The PDK used here is IHP SG13G2 with a modified .lib file: the timing, capacitance and power values were changed, while the .lef, .gds and wire RC files are unchanged. All results below are for the modified .lib, and differ from what the original PDK gives.

**config.mk**
```make
export PLATFORM = ihp-sg13g2
export DESIGN_NAME = dp_jtag_master
export DESIGN_NICKNAME = d
export VERILOG_FILES = /design/src/rtl/dp_jtag_master.sv
export SDC_FILE = /design/constraint.sdc
export NUM_CORES = 1
export LEC_CHECK = 0
export BUFFER_PORTS_ARGS = -buffer_cell sg13g2_buf_2
export CORE_UTILIZATION = 40
export CTS_BUF_LIST = sg13g2_buf_4
export DETAILED_ROUTE_END_ITERATION = 10
export GPL_ROUTABILITY_DRIVEN = 1
export LIB_FILES = /design/modified/sg13g2_stdcell_typ_1p20V_25C.lib
export PLACE_DENSITY = 0.65
export SYNTH_ARGS = -nofsm -noshare
export SYNTH_HDL_FRONTEND = slang
export SYNTH_SLANG_ARGS = --single-unit
```
**constraint.sdc**
```tcl
create_clock -name clk -period 1.6 [get_ports clk]
set_input_delay 0.4 -clock clk [delete_from_list [all_inputs] [get_ports clk]]
set_output_delay 0.4 -clock clk [all_outputs]
set_load 0.1 [all_outputs]
```
**src/rtl/dp_jtag_master.sv**
```systemverilog
// dp_jtag_master: host-side JTAG master. Converts scan commands (TAP reset,
// IR scan, DR scan, run-test-idle cycles) into tck/tms/tdi/trst waveforms
// derived from the system clock and returns the captured tdo bits.
// Every command starts and ends with the TAP in Run-Test-Idle.

module dp_jtag_master #(
    parameter int unsigned TCK_DIV = 4,
    parameter int unsigned MAX_LEN = 64,
    parameter int unsigned IR_LEN  = 5,
    parameter int unsigned LEN_W   = $clog2(MAX_LEN + 1)
) (
    input  logic               clk,
    input  logic               rst,
    input  logic               cmd_valid,
    output logic               cmd_ready,
    input  logic [1:0]         cmd_type,
    input  logic [LEN_W-1:0]   cmd_len,
    input  logic [MAX_LEN-1:0] cmd_data,
    output logic               rsp_valid,
    output logic [MAX_LEN-1:0] rsp_data,
    output logic               tck,
    output logic               tms,
    output logic               tdi,
    output logic               trst,
    input  logic               tdo
);

    localparam int unsigned    DIV_W    = (TCK_DIV > 1) ? $clog2(TCK_DIV) : 1;
    localparam logic [DIV_W-1:0] DIV_LAST = DIV_W'(TCK_DIV - 1);
    localparam logic [LEN_W-1:0] LEN_MAX  = LEN_W'(MAX_LEN);
    localparam logic [LEN_W-1:0] LEN_IR   = LEN_W'(IR_LEN);
    localparam logic [LEN_W-1:0] LEN_ZERO = LEN_W'(0);
    localparam logic [LEN_W-1:0] LEN_ONE  = LEN_W'(1);

    // tms path patterns ahead of the shift, bit 0 goes out first
    localparam logic [4:0] PRE_IR   = 5'b00011;  // SDS,SIS,CI,SI
    localparam logic [4:0] PRE_DR   = 5'b00001;  // SDS,CD,SD
    localparam logic [4:0] PRE_DR0  = 5'b01101;  // SDS,CD,E1D,UD,RTI

    typedef enum logic [1:0] {
        CMD_TAP_RESET = 2'd0,
        CMD_IR_SCAN   = 2'd1,
        CMD_DR_SCAN   = 2'd2,
        CMD_IDLE_CYC  = 2'd3
    } cmd_e;

    typedef enum logic [2:0] {
        ST_IDLE  = 3'd0,
        ST_TLR   = 3'd1,
        ST_PRE   = 3'd2,
        ST_SHIFT = 3'd3,
        ST_POST  = 3'd4,
        ST_RESP  = 3'd5
    } state_e;

    state_e             state;
    cmd_e               op;
    logic               auto_rst;
    logic [LEN_W-1:0]   len;
    logic [LEN_W-1:0]   bit_cnt;     // tck bits left in the current segment after this one
    logic [DIV_W-1:0]   div_cnt;
    logic [4:0]         pre_sr;
    logic [MAX_LEN-1:0] dat_sr;
    logic [MAX_LEN-1:0] cap;
    logic [MAX_LEN-1:0] cap_mask;

    logic               active_c;
    logic               half_done_c;
    logic               scan_c;
    logic               dr_zero_c;
    logic               cmd_done_c;
    logic [LEN_W-1:0]   dr_len_c;

    // Segment bookkeeping: phase end, command completion and DR length clamp
    always_comb begin
        active_c    = (state == ST_TLR) || (state == ST_PRE) ||
                      (state == ST_SHIFT) || (state == ST_POST);
        half_done_c = (div_cnt == DIV_LAST);
        scan_c      = (op == CMD_IR_SCAN) || (op == CMD_DR_SCAN);
        dr_zero_c   = (op == CMD_DR_SCAN) && (len == LEN_ZERO);
        dr_len_c    = (cmd_len > LEN_MAX) ? LEN_MAX : cmd_len;
        cmd_done_c  = 1'b0;
        if (active_c && half_done_c && tck && (bit_cnt == LEN_ZERO)) begin
            cmd_done_c = (state == ST_TLR) || (state == ST_POST) ||
                         ((state == ST_PRE) && dr_zero_c) ||
                         ((state == ST_SHIFT) && (op == CMD_IDLE_CYC));
        end
    end

    // Command FSM, tck generator and tdo capture
    always_ff @(posedge clk) begin
        if (rst) begin
            state     <= ST_TLR;
            op        <= CMD_TAP_RESET;
            auto_rst  <= 1'b1;
            len       <= LEN_ZERO;
            bit_cnt   <= LEN_W'(5);
            div_cnt   <= '0;
            pre_sr    <= '0;
            dat_sr    <= '0;
            cap       <= '0;
            cap_mask  <= '0;
            tck       <= 1'b0;
            tms       <= 1'b1;
            tdi       <= 1'b0;
            trst      <= 1'b0;
            cmd_ready <= 1'b0;
            rsp_valid <= 1'b0;
            rsp_data  <= '0;
        end else begin
            rsp_valid <= 1'b0;
            if (cmd_done_c) begin
                // last high phase over: TAP is in RTI, hand back control
                state     <= ST_IDLE;
                tck       <= 1'b0;
                tdi       <= 1'b0;
                trst      <= 1'b1;
                div_cnt   <= '0;
                cmd_ready <= 1'b1;
                auto_rst  <= 1'b0;
                if (!auto_rst) begin
                    rsp_valid <= 1'b1;
                    rsp_data  <= cap;
                end
            end else begin
                case (state)
                    ST_IDLE: begin
                        if (cmd_valid && cmd_ready) begin
                            cmd_ready <= 1'b0;
                            op        <= cmd_e'(cmd_type);
                            div_cnt   <= '0;
                            tck       <= 1'b0;
                            tdi       <= 1'b0;
                            cap       <= '0;
                            cap_mask  <= MAX_LEN'(1);
                            dat_sr    <= cmd_data;
                            case (cmd_e'(cmd_type))
                                CMD_TAP_RESET: begin
                                    state   <= ST_TLR;
                                    len     <= LEN_ZERO;
                                    bit_cnt <= LEN_W'(5);
                                    tms     <= 1'b1;
                                    trst    <= 1'b0;
                                end
                                CMD_IR_SCAN: begin
                                    state   <= ST_PRE;
                                    len     <= LEN_IR;
                                    pre_sr  <= PRE_IR;
                                    bit_cnt <= LEN_W'(3);
                                    tms     <= PRE_IR[0];
                                end
                                CMD_DR_SCAN: begin
                                    state <= ST_PRE;
                                    len   <= dr_len_c;
                                    tms   <= 1'b1;
                                    if (dr_len_c == LEN_ZERO) begin
                                        pre_sr  <= PRE_DR0;
                                        bit_cnt <= LEN_W'(4);
                                    end else begin
                                        pre_sr  <= PRE_DR;
                                        bit_cnt <= LEN_W'(2);
                                    end
                                end
                                default: begin
                                    len     <= cmd_len;
                                    bit_cnt <= cmd_len - LEN_ONE;
                                    tms     <= 1'b0;
                                    state   <= (cmd_len == LEN_ZERO) ? ST_RESP : ST_SHIFT;
                                end
                            endcase
                        end
                    end
                    ST_RESP: begin
                        state     <= ST_IDLE;
                        rsp_valid <= 1'b1;
                        rsp_data  <= cap;
                        cmd_ready <= 1'b1;
                    end
                    default: begin
                        if (half_done_c) begin
                            div_cnt <= '0;
                            if (!tck) begin
                                // rising tck: capture tdo for scan shift bits
                                tck <= 1'b1;
                                if ((state == ST_SHIFT) && scan_c) begin
                                    if (tdo) begin
                                        cap <= cap | cap_mask;
                                    end
                                    cap_mask <= cap_mask << 1;
                                end
                            end else begin
                                // falling tck: start the low phase of the next bit
                                tck <= 1'b0;
                                case (state)
                                    ST_TLR: begin
                                        bit_cnt <= bit_cnt - LEN_ONE;
                                        tms     <= (bit_cnt != LEN_ONE);
                                    end
                                    ST_PRE: begin
                                        if (bit_cnt == LEN_ZERO) begin
                                            state   <= ST_SHIFT;
                                            bit_cnt <= len - LEN_ONE;
                                            tms     <= (len == LEN_ONE);
                                            tdi     <= dat_sr[0];
                                            dat_sr  <= dat_sr >> 1;
                                        end else begin
                                            bit_cnt <= bit_cnt - LEN_ONE;
                                            tms     <= pre_sr[1];
                                            pre_sr  <= pre_sr >> 1;
                                        end
                                    end
                                    ST_SHIFT: begin
                                        if (bit_cnt == LEN_ZERO) begin
                                            state   <= ST_POST;
                                            bit_cnt <= LEN_ONE;
                                            tms     <= 1'b1;
                                            tdi     <= 1'b0;
                                        end else begin
                                            bit_cnt <= bit_cnt - LEN_ONE;
                                            tms     <= scan_c && (bit_cnt == LEN_ONE);
                                            tdi     <= scan_c && dat_sr[0];
                                            dat_sr  <= dat_sr >> 1;
                                        end
                                    end
                                    ST_POST: begin
                                        bit_cnt <= LEN_ZERO;
                                        tms     <= 1'b0;
                                    end
                                    default: begin
                                        tms <= tms;
                                    end
                                endcase
                            end
                        end else begin
                            div_cnt <= div_cnt + DIV_W'(1);
                        end
                    end
                endcase
            end
        end
    end

endmodule
```
**ihp-sg13g2_excerpts/config.mk**
```make
# Excerpt of ihp-sg13g2/config.mk
# A value set with ?= is a default, which the design's own settings replace.
export DONT_USE_CELLS += \
sg13g2_lgcp_1 \
sg13g2_sighold \
sg13g2_slgcp_1 \
sg13g2_dfrbp_2
export CORE_MARGIN ?= 17.5
export PLACE_DENSITY ?= 0.65
export MIN_ROUTING_LAYER    ?= Metal2
export MAX_ROUTING_LAYER    ?= Metal5
```
**ihp-sg13g2_excerpts/tech.lef**
```lef
# Excerpt of ihp-sg13g2/lef/sg13g2_tech.lef
LAYER Metal2
  TYPE ROUTING ;
  DIRECTION VERTICAL ;
  PITCH 0.48 ;
  WIDTH 0.20 ;
END Metal2
LAYER Metal3
  TYPE ROUTING ;
  DIRECTION HORIZONTAL ;
  PITCH 0.42 ;
  WIDTH 0.20 ;
END Metal3
LAYER Metal4
  TYPE ROUTING ;
  DIRECTION VERTICAL ;
  PITCH 0.48 ;
  WIDTH 0.20 ;
END Metal4
LAYER Metal5
  TYPE ROUTING ;
  DIRECTION HORIZONTAL ;
  PITCH 0.42 ;
  WIDTH 0.20 ;
END Metal5
# Excerpt of ihp-sg13g2/lef/sg13g2_stdcell.lef
SITE CoreSite
  CLASS CORE ;
  SIZE 0.48 BY 3.78 ;
END CoreSite
```
**ihp-sg13g2_excerpts/setRC.tcl**
```tcl
# Excerpt of ihp-sg13g2/setRC.tcl
# kohm/um and pF/um, for estimates until the routed wires are extracted.
set_layer_rc -layer Metal2 -resistance 2.53519E-03 -capacitance 1.69121E-04
set_layer_rc -layer Metal3 -resistance 1.54329E-03 -capacitance 1.82832E-04
set_layer_rc -layer Metal4 -resistance 6.31424E-04 -capacitance 1.66454E-04
set_layer_rc -layer Metal5 -resistance 6.84051E-04 -capacitance 8.57431E-05
set_wire_rc -signal -resistance 2.07259E-03 -capacitance 1.73072E-04
set_wire_rc -clock -resistance 2.48603E-03 -capacitance 1.44812E-04
```
**ihp-sg13g2_excerpts/modified/cells.lib**
```liberty
/* Modified .lib (not the original IHP SG13G2 values) */
/* Excerpt of the modified library that the flow read. Cells: for some kinds of gate, the type with
   the most instances after synthesis of run 1. Some cells of the worst setup path after synthesis
   of run 1 are included. Delay tables are given for some arcs of that path, cut to the rows and
   columns near its slews and loads. Of an arc's conditions, only those that set its delay on the
   path are kept. Further tables are examples, with their first few index points only. Other cells,
   attributes and tables are omitted. */
/* /design/modified/sg13g2_stdcell_typ_1p20V_25C.lib (modified) */
library (sg13g2_stdcell_typ_1p20V_25C) {
  delay_model : table_lookup;
  capacitive_load_unit (1,pf);
  leakage_power_unit : "1pW";
  time_unit : "1ns";
  voltage_unit : "1V";
  nom_voltage : 1.2;
  power_lut_template (POWER_7x7ds1) {
    variable_1 : input_transition_time;
    variable_2 : total_output_net_capacitance;
  }
  lu_table_template (TIMING_DELAY_7x7ds1) {
    variable_1 : input_net_transition;
    variable_2 : total_output_net_capacitance;
  }
  power_lut_template (passive_POWER_7x1ds1) {
    variable_1 : input_transition_time;
  }
  cell (sg13g2_a21oi_1) {
    area : 9.072;
    cell_leakage_power : 265.587;
    pin (Y) {
      direction : "output";
      function : "!((A1*A2)+B1)";
    }
    pin (A1) {
      direction : "input";
      capacitance : 0.002381;
    }
    pin (A2) {
      direction : "input";
      capacitance : 0.0024091;
    }
    pin (B1) {
      direction : "input";
      capacitance : 0.00227385;
    }
  }
  cell (sg13g2_a22oi_1) {
    area : 10.8486;
    pin (Y) {
      direction : "output";
      function : "!((A1*A2)+(B1*B2))";
      timing () {
        related_pin : "B1";
        timing_sense : negative_unate;
        timing_type : combinational;
        when : "(A1 * !A2)";
        cell_fall (TIMING_DELAY_7x7ds1) {
          index_1 ("0.0186, 0.0966");
          index_2 ("0.001, 0.0234, 0.039");
          values ( \
            "0.0302529, 0.102043, 0.15126", \
            "0.0501069, 0.130727, 0.180518" \
          );
        }
      }
    }
    pin (A1) {
      direction : "input";
      capacitance : 0.00245185;
    }
    pin (A2) {
      direction : "input";
      capacitance : 0.0024456;
    }
    pin (B1) {
      direction : "input";
      capacitance : 0.00239992;
    }
    pin (B2) {
      direction : "input";
      capacitance : 0.00238216;
    }
  }
  cell (sg13g2_and2_1) {
    area : 9.072;
    cell_leakage_power : 236.689;
    pin (X) {
      direction : "output";
      function : "(A*B)";
      timing () {
        related_pin : "B";
        timing_sense : positive_unate;
        timing_type : combinational;
        cell_rise (TIMING_DELAY_7x7ds1) {
          index_1 ("0.0186, 0.0966, 0.174");
          index_2 ("0.001, 0.0234");
          values ( \
            "0.051731, 0.101986", \
            "0.0743009, 0.125132", \
            "0.0896878, 0.141394" \
          );
        }
      }
    }
    pin (A) {
      direction : "input";
      capacitance : 0.00213575;
    }
    pin (B) {
      direction : "input";
      capacitance : 0.00213034;
    }
  }
  cell (sg13g2_buf_1) {
    area : 7.2576;
    cell_leakage_power : 209.602;
    pin (X) {
      direction : "output";
      function : "A";
    }
    pin (A) {
      direction : "input";
      capacitance : 0.00185598;
    }
  }
  cell (sg13g2_buf_8) {
    area : 23.5872;
    pin (X) {
      direction : "output";
      function : "A";
      timing () {
        related_pin : "A";
        timing_sense : positive_unate;
        timing_type : combinational;
        cell_rise (TIMING_DELAY_7x7ds1) {
          index_1 ("0.0186, 0.0966");
          index_2 ("0.001, 0.1872");
          values ( \
            "0.0519595, 0.119701", \
            "0.087121, 0.155956" \
          );
        }
      }
    }
    pin (A) {
      direction : "input";
      capacitance : 0.00702394;
    }
  }
  cell (sg13g2_dfrbpq_1) {
    area : 48.9888;
    cell_leakage_power : 1163.98;
    pin (Q) {
      direction : "output";
      function : "IQ";
      timing () {
        related_pin : "CLK";
        timing_sense : non_unate;
        timing_type : rising_edge;
        cell_rise (TIMING_DELAY_7x7ds1) {
          index_1 ("0.0186, 0.0966");
          index_2 ("0.0648, 0.108, 0.18");
          values ( \
            "0.242454, 0.328524, 0.471932", \
            "0.269745, 0.355872, 0.499371" \
          );
        }
      }
    }
    pin (CLK) {
      direction : "input";
      capacitance : 0.00210496;
      internal_power () {
        rise_power (passive_POWER_7x1ds1) {
          index_1 ("0.0186, 0.0966");
          values ( \
            "0.0104945, 0.0101275" \
          );
        }
      }
    }
    pin (D) {
      direction : "input";
      capacitance : 0.00107891;
    }
    pin (RESET_B) {
      direction : "input";
      capacitance : 0.00386586;
    }
    ff (IQ,IQN) {
      clear : "RESET_B'";
      clocked_on : "CLK";
      next_state : "D";
    }
  }
  cell (sg13g2_inv_1) {
    area : 5.4432;
    cell_leakage_power : 80.6441;
    pin (Y) {
      direction : "output";
      function : "!(A)";
      timing () {
        related_pin : "A";
        timing_sense : negative_unate;
        timing_type : combinational;
        cell_rise (TIMING_DELAY_7x7ds1) {
          index_1 ("0.0186, 0.0966, 0.174");
          index_2 ("0.001, 0.0234");
          values ( \
            "0.0189195, 0.0781051", \
            "0.0366467, 0.117189", \
            "0.0455026, 0.148148" \
          );
        }
      }
    }
    pin (A) {
      direction : "input";
      capacitance : 0.00275275;
    }
  }
  cell (sg13g2_mux2_1) {
    area : 18.144;
    cell_leakage_power : 596.14;
    pin (X) {
      direction : "output";
      function : "(!S*A0)+(S*A1)";
      timing () {
        related_pin : "S";
        timing_sense : negative_unate;
        timing_type : combinational;
        when : "(A0 * !A1)";
        cell_rise (TIMING_DELAY_7x7ds1) {
          index_1 ("0.0186, 0.0966");
          index_2 ("0.001, 0.0234");
          values ( \
            "0.107473, 0.171868", \
            "0.138443, 0.202934" \
          );
        }
      }
      internal_power () {
        related_pin : "S";
        rise_power (POWER_7x7ds1) {
          index_1 ("0.0186, 0.0966, 0.174");
          index_2 ("0.001, 0.0234");
          values ( \
            "0.00753372, 0.00784962", \
            "0.00745791, 0.00775779", \
            "0.00743201, 0.00767313" \
          );
        }
      }
    }
    pin (A0) {
      direction : "input";
      capacitance : 0.00278055;
    }
    pin (A1) {
      direction : "input";
      capacitance : 0.00288461;
    }
    pin (S) {
      direction : "input";
      capacitance : 0.00505031;
    }
  }
  cell (sg13g2_nand2_1) {
    area : 7.2576;
    cell_leakage_power : 168.178;
    pin (Y) {
      direction : "output";
      function : "!(A*B)";
      timing () {
        related_pin : "A";
        timing_sense : negative_unate;
        timing_type : combinational;
        cell_rise (TIMING_DELAY_7x7ds1) {
          index_1 ("0.0186, 0.0966");
          index_2 ("0.001, 0.0234");
          values ( \
            "0.0181744, 0.0694882", \
            "0.0349645, 0.10361" \
          );
        }
      }
      internal_power () {
        related_pin : "B";
        rise_power (POWER_7x7ds1) {
          index_1 ("0.0186, 0.0966, 0.174");
          index_2 ("0.001, 0.0234");
          values ( \
            "0.00140025, 0.00150616", \
            "0.00129074, 0.00140844", \
            "0.00137425, 0.00136417" \
          );
        }
      }
    }
    pin (A) {
      direction : "input";
      capacitance : 0.00227988;
    }
    pin (B) {
      direction : "input";
      capacitance : 0.00235271;
    }
  }
  cell (sg13g2_nor2b_1) {
    area : 9.072;
    cell_leakage_power : 186.269;
    pin (Y) {
      direction : "output";
      function : "!(A+!B_N)";
      timing () {
        related_pin : "A";
        timing_sense : negative_unate;
        timing_type : combinational;
        cell_rise (TIMING_DELAY_7x7ds1) {
          index_1 ("0.0186, 0.0966");
          index_2 ("0.001, 0.0234");
          values ( \
            "0.0215464, 0.102534", \
            "0.035535, 0.12405" \
          );
        }
      }
    }
    pin (A) {
      direction : "input";
      capacitance : 0.00230955;
    }
    pin (B_N) {
      direction : "input";
      capacitance : 0.00179008;
    }
  }
  cell (sg13g2_o21ai_1) {
    area : 9.072;
    cell_leakage_power : 173.497;
    pin (Y) {
      direction : "output";
      function : "!((A1+A2)*B1)";
      timing () {
        related_pin : "A1";
        timing_sense : negative_unate;
        timing_type : combinational;
        cell_rise (TIMING_DELAY_7x7ds1) {
          index_1 ("0.0186, 0.0966");
          index_2 ("0.001, 0.0234, 0.039");
          values ( \
            "0.0561469, 0.187847, 0.278027", \
            "0.0800926, 0.215067, 0.305484" \
          );
        }
      }
    }
    pin (A1) {
      direction : "input";
      capacitance : 0.00293325;
    }
    pin (A2) {
      direction : "input";
      capacitance : 0.00290632;
    }
    pin (B1) {
      direction : "input";
      capacitance : 0.00279238;
    }
  }
  cell (sg13g2_or4_1) {
    area : 14.5152;
    cell_leakage_power : 151.413;
    pin (X) {
      direction : "output";
      function : "(A+B+C+D)";
      timing () {
        related_pin : "A";
        timing_sense : positive_unate;
        timing_type : combinational;
        cell_rise (TIMING_DELAY_7x7ds1) {
          index_1 ("0.0186, 0.0966, 0.174");
          index_2 ("0.001, 0.0234");
          values ( \
            "0.044583, 0.0905461", \
            "0.0730158, 0.118878", \
            "0.0926633, 0.139341" \
          );
        }
      }
    }
    pin (A) {
      direction : "input";
      capacitance : 0.00232906;
    }
    pin (B) {
      direction : "input";
      capacitance : 0.00224744;
    }
    pin (C) {
      direction : "input";
      capacitance : 0.00221795;
    }
    pin (D) {
      direction : "input";
      capacitance : 0.00214406;
    }
  }
  cell (sg13g2_tiehi) {
    area : 7.2576;
    cell_leakage_power : 94.6477;
    pin (L_HI) {
      direction : "output";
      function : "1";
    }
  }
  cell (sg13g2_xnor2_1) {
    area : 14.5152;
    cell_leakage_power : 313.575;
    pin (Y) {
      direction : "output";
      function : "!(A^B)";
      timing () {
        related_pin : "A";
        timing_sense : non_unate;
        timing_type : combinational;
        cell_rise (TIMING_DELAY_7x7ds1) {
          index_1 ("0.0186, 0.0966");
          index_2 ("0.001, 0.0234, 0.039");
          values ( \
            "0.0473246, 0.162181, 0.240422", \
            "0.0712859, 0.190167, 0.268725" \
          );
        }
      }
    }
    pin (A) {
      direction : "input";
      capacitance : 0.00505961;
    }
    pin (B) {
      direction : "input";
      capacitance : 0.00457948;
    }
  }
}
```
Results with the modified .lib:
Cells and area after synthesis of run 1, for the excerpt's cell types
Cells by type
  dfrbpq_1: number 287, total area 14059.8 µm²
  nand2_1: number 225, total area 1633.0 µm²
  a21oi_1: number 166, total area 1506.0 µm²
  nor2b_1: number 134, total area 1215.6 µm²
  mux2_1: number 131, total area 2376.9 µm²
  buf_1: number 79, total area 573.4 µm²
  and2_1: number 71, total area 644.1 µm²
  o21ai_1: number 39, total area 353.8 µm²
  inv_1: number 10, total area 54.4 µm²
  xnor2_1: number 7, total area 101.6 µm²
  buf_8: number 6, total area 141.5 µm²
  a22oi_1: number 6, total area 65.1 µm²
  or4_1: number 5, total area 72.6 µm²
  tiehi: number 1, total area 7.3 µm²
  types not in the excerpt (18): number 272, total area 3080.9 µm²
  all cells: number 1439, total area 25885.8 µm²

Slew, load and delay along the worst setup path after synthesis of run 1
No wires, ideal clock.
Start of the path
  path type: register -> register
  launch clock arrival: 0.0000 ns
Arc by arc
  dfrbpq_1: arc CLK to Q, edges rise to rise, slew at the input 0.0000 ns, fanout 5, output load 0.1097 pF, cell delay 0.3255 ns, output arrival 0.3255 ns
  and3_1: arc A to X, edges rise to rise, slew at the input 0.3235 ns, fanout 1, output load 0.0019 pF, cell delay 0.1316 ns, output arrival 0.4571 ns
  buf_1: arc A to X, edges rise to rise, slew at the input 0.0275 ns, fanout 4, output load 0.0086 pF, cell delay 0.0704 ns, output arrival 0.5275 ns
  and3_1: arc B to X, edges rise to rise, slew at the input 0.0420 ns, fanout 1, output load 0.0071 pF, cell delay 0.0942 ns, output arrival 0.6218 ns
  buf_8: arc A to X, edges rise to rise, slew at the input 0.0352 ns, fanout 5, output load 0.0117 pF, cell delay 0.0633 ns, output arrival 0.6851 ns
  and2_1: arc B to X, edges rise to rise, slew at the input 0.0189 ns, fanout 2, output load 0.0056 pF, cell delay 0.0621 ns, output arrival 0.7472 ns
  a22oi_1: arc B1 to Y, edges rise to fall, slew at the input 0.0269 ns, fanout 1, output load 0.0029 pF, cell delay 0.0386 ns, output arrival 0.7857 ns
  buf_4: arc A to X, edges fall to fall, slew at the input 0.0383 ns, fanout 2, output load 0.0166 pF, cell delay 0.0770 ns, output arrival 0.8627 ns
  buf_16: arc A to X, edges fall to fall, slew at the input 0.0264 ns, fanout 10, output load 0.0938 pF, cell delay 0.0775 ns, output arrival 0.9402 ns
  buf_16: arc A to X, edges fall to fall, slew at the input 0.0312 ns, fanout 10, output load 0.0500 pF, cell delay 0.0724 ns, output arrival 1.0126 ns
  mux2_1: arc S to X, edges fall to rise, slew at the input 0.0239 ns, fanout 1, output load 0.0011 pF, cell delay 0.1098 ns, output arrival 1.1224 ns
At the end point
  arrival time: 1.1224 ns
  data required time: 1.5159 ns
  slack: 0.3935 ns

Results with the modified .lib:
==> results of run 1 <==
==> final cells by class <==
type / instances / area (um^2) / area share
tie: 287 / 2083 / 0.06814
clock buffer: 81 / 1176 / 0.03846
sequential: 287 / 14060 / 0.4600
inverter: 11 / 61.69 / 0.002018
clock inverter: 31 / 190.5 / 0.006233
multi-input combinational: 1014 / 10410 / 0.3407
timing repair buffer: 312 / 2582 / 0.08447
==> layout by cell type, fill, tap and decap left out, types with 6 or more instances in the layout <==
cell type,n
nor2_1,25
a221oi_1,7
nand3_1,10
xor2_1,6
and2_1,71
inv_2,10
nor2b_1,134
a22oi_1,6
buf_4,82
nand2b_1,74
nor3_1,8
nor4_1,10
dfrbpq_1,287
a21oi_1,166
buf_1,140
xnor2_1,7
mux2_1,131
tiehi,287
o21ai_1,39
inv_1,31
buf_2,171
nand2_1,225
a21o_1,72
==> what timing repair did <==
action                     in CTS  in global routing
setup endpoints to repair       0                 16
setup buffers                   0                  0
gates resized for setup         0                  5
==> flip-flops by register name, indices dropped and copies added, names as in the netlist, 2 cells and up <==
| name | count |
|---|---|
| div_cnt | 2 |
| cap_mask | 64 |
| op | 2 |
| len | 7 |
| dat_sr | 64 |
| cap | 64 |
| bit_cnt | 7 |
| rsp_data | 64 |
| pre_sr | 3 |
| state | 3 |
==> per-layer routing <==
metal / track usage / share of wire / vias up
Metal5: 0 / 0 / -
Metal4: 0.001380 / 0.023 / 0
Metal3: 0.1143 / 0.43 / 146
Metal2: 0.1863 / 0.55 / 4728
Metal1: - / - / 5876
==> kinds of logic (layout without fill, tap and decap cells) <==
group                     after synthesis  in the layout  share of synthesized area
and+or+nand+nor                       580            580                     0.1896
AOI/OAI and AO/OA                     290            290                     0.1136
DFF                                   287            287                     0.5431
buffers and inverters                 137            435                    0.05425
muxes                                 131            131                    0.09182
xor gates and xnor gates               13             13                   0.007290
other                                   1            287                  0.0002804
==> path summary, 6_finish.rpt <==
check                                    to  depth (start not counted)
hold reg to reg   cap_mask[37]$_SDFFE_PP0P_                          2
setup / recovery    dat_sr[58]$_SDFFE_PP0P_                         10
hold / removal      dat_sr[63]$_SDFFE_PP0P_                          3
setup reg to reg    dat_sr[58]$_SDFFE_PP0P_                         10
==> Yosys cell counts, drive strengths merged <==
| cell type | n |
|---|---|
| and3 | 4 |
| nor4 | 11 |
| mux2 | 131 |
| or2 | 3 |
| and2 | 71 |
| xnor2 | 7 |
| a21o | 72 |
| nor3 | 8 |
| a22oi | 6 |
| nor2 | 25 |
| nand4 | 5 |
| nor2b | 134 |
| or4 | 5 |
| nand2b | 74 |
| a221oi | 7 |
| a21oi | 166 |
| o21ai | 39 |
| nand3b | 2 |
| tiehi | 1 |
| dfrbpq | 287 |
| or3 | 3 |
| inv | 11 |
| nand3 | 10 |
| buf | 126 |
| xor2 | 6 |
| nand2 | 225 |
==> through the flow <==
| stage | worst slack, ns | hold slack (ns) | util | instance area [um^2] |
|---|---|---|---|---|
| after floorplan | 0.3935 | 0.1896 | - | 27960 |
| after global placement | 0.09894 | 0.2005 | 0.4608 | 29190 |
| after detailed placement | 0.07582 | 0.2033 | 0.4608 | 29190 |
| after CTS | 0.1202 | 0.1319 | 0.4823 | 30550 |
| after global routing | 0.002587 | 0.1141 | 0.4825 | 30570 |
| final | 0.1111 | 0.1644 | 0.4825 | 30570 |
==> power by group <==
part / switching, mW / internal [mW] / total (mW)
clock network: 1.61 / 2.38 / 4.00
registers: 0.0114 / 9.21 / 9.22
logic: 0.279 / 0.172 / 0.452
==> worst min-delay path, stage by stage <==
cell     delay [ns]
buf_2          0.05
nand3_1        0.03
a21oi_1        0.04
==> flow_summary_export.csv, run 1 <==
group,metric,value,unit
critical_path,path_buf_inv,4,
finish,fin_cells,2023,
critical_path,crit_fanout,8,
logic_synthesis,ys_top_cells_by_area,"dfrbpq_1 54%, mux2_1 9.2%, nand2_1 6.3%",
critical_path,critical_path_class,"reg2reg",
critical_path,cp_slowest_cell,"or4_1",
clock_tree,cts_root_buf,"buf_4",
place,place_congestion,0.5071,
floorplan,die_w,289.4,um
route,wl,47300,um
global_route,overflow,0,
floorplan,taps,0,
logic_synthesis,netlist_area,25890,um^2
timing,finalSetupViolCount,0,
global_route,grt_pass1_vias,11377,
timing,slew_viol_final,0,
clock_tree,clk_pin_slew,0.03,ns
place,dpl.hpwl,36550,um
clock_tree,postCtsHoldBufs,0,
timing,fin_tns_setup,0,ns
pwr,p_leak,3692,nW
critical_path,required,1.88,ns
route,via_per_inst,5.314,
clock_tree,clk_path_buf_depth,3,
floorplan,initial_core_util,0.4086,
finish,layout-drive-gt1-share,0.1310,
logic_synthesis,ys_seq_elements,287,
timing,min_period,1.489,ns
timing,rsz0062_at_grt,"no",
critical_path,cp-end-kind,"flip-flop",
global_route,grt.total_usage,0.07364,
logic_synthesis,ys_types,32,
timing,post-route-period-util,0.9306,
logic_synthesis,syn_inst,1439,
critical_path,crit_chain,"or4_1 > nor4_2 > buf_1 > o21ai_1 > a221oi_1 > buf_4 > buf_1 > buf_1 > nand2_1 > a21oi_1",
route,metal2Wirelength,26000,um
global_route,grt_max_degree,17,
pwr,peakVddDrop,0.01916,V
route,route.detailed.drc,0,
finish,finalNetCount,2065,
route,final_antenna_net_count,0,
global_route,antenna_found_initial,0,
timing,fin_skew,0.02085,ns
logic_synthesis,avgSynthCellArea,17.99,um^2
critical_path,crit_path_max_incr_delay,0.20,ns
hold_path,hold_path.class,"in2reg",
critical_path,critPathLaunch,"bit_cnt[0]$_SDFFE_PP1P_",
route,wl_per_cell,23.38,um
timing,slew_headroom,0.8907,
flow_run,drv_cap,0,
global_route,grt_pass1_wl,74530,um
critical_path,start_kind,"flip-flop",
floorplan,pin_count,147,
floorplan,die_h,289.4,um
floorplan,dieArea,83750,um^2
floorplan,num_rows,66,
pwr,power.total,13.67,mW
critical_path,path_common_cell,"buf_1",
critical_path,critical_path.top_delay_family,"buffers and inverters",
timing,drv_fanout,1,
logic_synthesis,yosysTopAreaCellShare,0.5431,
timing,fmax,0.6716,GHz
route,via_count,10750,
clock_tree,clock_latency,0.38,ns
critical_path,crit_arrival,1.77,ns
finish,num-fill-cells,3732,
critical_path,reg2reg_slack,0.11,ns
clock_tree,clock-sinks,287,
logic_synthesis,synth_top_area_cell,"dfrbpq_1",
critical_path,worstReg2RegStart,"bit_cnt[0]$_SDFFE_PP1P_",
clock_tree,numCtsBuffers,75,
finish,antenna_cells,0,
timing,hold_viol,0,
route,dr_wl_metal4,1068,um
pwr,power_density,447.3,nW/um^2
finish,area_delta_synth_final,18.08,%
timing,worst_slew_pin_slew,0.2742,ns
clock_tree,cts_max_level,4,
logic_synthesis,yosysSeqAreaShare,0.5431,
outcome,violations,"fanout limit",
hold_path,hp-start,"cmd_data[63]",
logic_synthesis,yosys_warnings,1,
route,routed-wl-metal3,20240,um
outcome,status,"complete, but fails checks",
place,io_buffers,146,
clock_tree,cts_tree,"built",
route,first_pass_iters,4,
floorplan,core,63350,um^2
place,dp_cells,1911,
route,first_iter_violations,607,
(Power assumes the default switching activity.)
==> run 2, diff against run 1 <==
- clock period: 1.6 -> 1.71 ns (I/O delays scaled with it)
Results with the modified .lib:
==> run 2 against run 1 <==
  * The run now ends clean
  * Largest power group unchanged
  * Critical endpoint is now rsp_data[57]$_SDFFE_PP0P_
  * Wire length shrank 1.2%
  * Core utilization shrank 0.34 points
  * Combinational power fell by 7.5%
  * Critical path depth decreased by 2
  * Clock skew barely moved
  * Maximum frequency is 1.7% lower
  * Final cell count down 0.40%
  * Register-to-register slack improved by 0.08 ns
==> flow_summary_export.csv, run 2 (synthesis results as in run 1) <==
group,metric,value,unit
outcome,status,"completed",
finish,finalNetCount,2058,
hold_path,min_delay_path_depth,3,
route,via_per_inst,5.319,
route,route.detailed.drc,0,
global_route,grt.total_usage,0.07294,
critical_path,required,1.99,ns
route,metal2Wirelength,25940,um
clock_tree,numCtsBuffers,65,
floorplan,pin_count,147,
floorplan,num_rows,66,
place,dpl.hpwl,35910,um
finish,final_cell_mix,"287 x dfrbpq_1, 287 x tiehi, 225 x nand2_1, 166 x a21oi_1, 159 x buf_2",
floorplan,initial_core_util,0.4086,
timing,drv_fanout,0,
timing,slew_headroom,0.8618,
timing,slew_viol_final,0,
timing,worst_slew_pin_slew,0.3466,ns
timing,min_period,1.515,ns
critical_path,worstReg2RegStart,"bit_cnt[0]$_SDFFE_PP1P_",
timing,fin_skew,0.02113,ns
route,wl_per_cell,23.20,um
clock_tree,clock-sinks,287,
clock_tree,cts_root_buf,"buf_4",
route,wl,46760,um
timing,fin_ws,0.1946,ns
route,first_iter_violations,479,
global_route,overflow,0,
clock_tree,clock_latency,0.37,ns
critical_path,start_kind,"flip-flop",
clock_tree,clk_pin_slew,0.04,ns
critical_path,cp-end-kind,"flip-flop",
timing,post-route-period-util,0.8862,
critical_path,rr_worst_depth,8,
global_route,antenna_found_initial,0,
hold_path,hold_path.class,"in2reg",
critical_path,reg2reg_slack,0.19,ns
finish,fin_cells,2015,
place,place_congestion,0.5072,
clock_tree,postCtsSetupBuffers,0,
timing,whs,0.2027,ns
critical_path,reg2reg_to,"rsp_data[57]$_SDFFE_PP0P_",
place,io_buffers,146,
route,via_count,10717,
timing,finalSetupViolCount,0,
route,highest_layer,"Metal4",
critical_path,crit_arrival,1.80,ns
clock_tree,postCtsHoldBufs,0,
finish,area_delta_synth_final,17.25,%
route,final_antenna_net_count,0,
pwr,peakVddDrop,0.006024,V
place,dp_cells,1914,
place,dpl_worst_slack,0.1540,ns
global_route,grt_pass1_wl,73980,um
finish,layout-drive-gt1-share,0.1171,
pwr,p_leak,3694,nW
timing,hold_viol,0,
pwr,power_density,407.2,nW/um^2
hold_path,holdPathEnd,"dat_sr[63]$_SDFFE_PP0P_",
finish,design_area,30350,um^2
timing,rsz0062_at_grt,"no",
route,routed-wl-metal3,19950,um
floorplan,die_w,289.4,um
global_route,grt_pass1_vias,11390,
floorplan,die_h,289.4,um
critical_path,critical_path_class,"reg2reg",
timing,fmax,0.6599,GHz
flow_run,drv_cap,0,
finish,antenna_cells,0,
critical_path,crit_fanout,8,
route,dr_wl_metal4,862,um
floorplan,taps,0,
floorplan,dieArea,83750,um^2
timing,fin_tns_setup,0,ns
clock_tree,cts_max_level,3,
clock_tree,cts_tree,"built",
clock_tree,cts_resized,0,
floorplan,core,63350,um^2
hold_path,hp-start,"cmd_data[63]",
global_route,grt_max_degree,9,
clock_tree,clk_path_buf_depth,3,
place,placed_cell_area,29190,um^2
route,first_pass_iters,4,
run 2: cell types whose count changed in the layout (fill, tap and decap cells not counted), sizes merged:
cell,change
buf,-13
inv,+5
run 2: worst max-delay path by stage:
stage	start	to	slack, ns	depth (start not counted)
floorplan	cmd_valid	dat_sr[13]$_SDFFE_PP0P_	0.50	10
global placement	state[0]$_SDFFE_PP1P_	rsp_data[59]$_SDFFE_PP0P_	0.19	9
detailed placement	cmd_valid	dat_sr[26]$_SDFFE_PP0P_	0.15	10
CTS	state[0]$_SDFFE_PP1P_	rsp_data[57]$_SDFFE_PP0P_	0.15	9
global route	state[0]$_SDFFE_PP1P_	rsp_data[12]$_SDFFE_PP0P_	0.03	9
finish	bit_cnt[0]$_SDFFE_PP1P_	rsp_data[57]$_SDFFE_PP0P_	0.19	8
run 2: layout make-up:
cell class                 instances  area (um^2)
clock buffer                      65        943.5
clock inverter                    36        214.1
fill                            3772        33000
inverter                          11        61.69
multi-input combinational       1014        10410
sequential                       287        14060
tie                              287         2083
timing repair buffer             315         2575
run 2: metal layers:
metal   vias to the layer above  global-route usage
Metal5                        -                   0
Metal3                      146              0.1124
Metal1                     5874                   -
Metal2                     4697              0.1863
Metal4                        0           0.0006132
run 2: metrics by stage:
stage	power, mW	util
3_5_place_dp	9.132	0.4608
3_3_place_gp	9.129	0.4608
6_report	12.36	0.4791
4_1_cts	12.41	0.4791
2_1_floorplan	9.010	-
5_1_grt	12.77	0.4791
run 2: power breakdown:
part	switching (mW)	internal, mW	total, mW
registers	0.00937	8.61	8.62
clock network	1.50	1.81	3.32
logic	0.257	0.161	0.418
total	1.76	10.6	12.4
run 2: worst max-delay path, cell delays in order, from the launching register on:
cell and delay [ns]:
dfrbpq_1 0.17, or4_1 0.19, nor4_2 0.14, and3_1 0.15, and2_1 0.09, a22oi_1 0.16
buf_2 0.18, buf_1 0.17, mux2_1 0.16
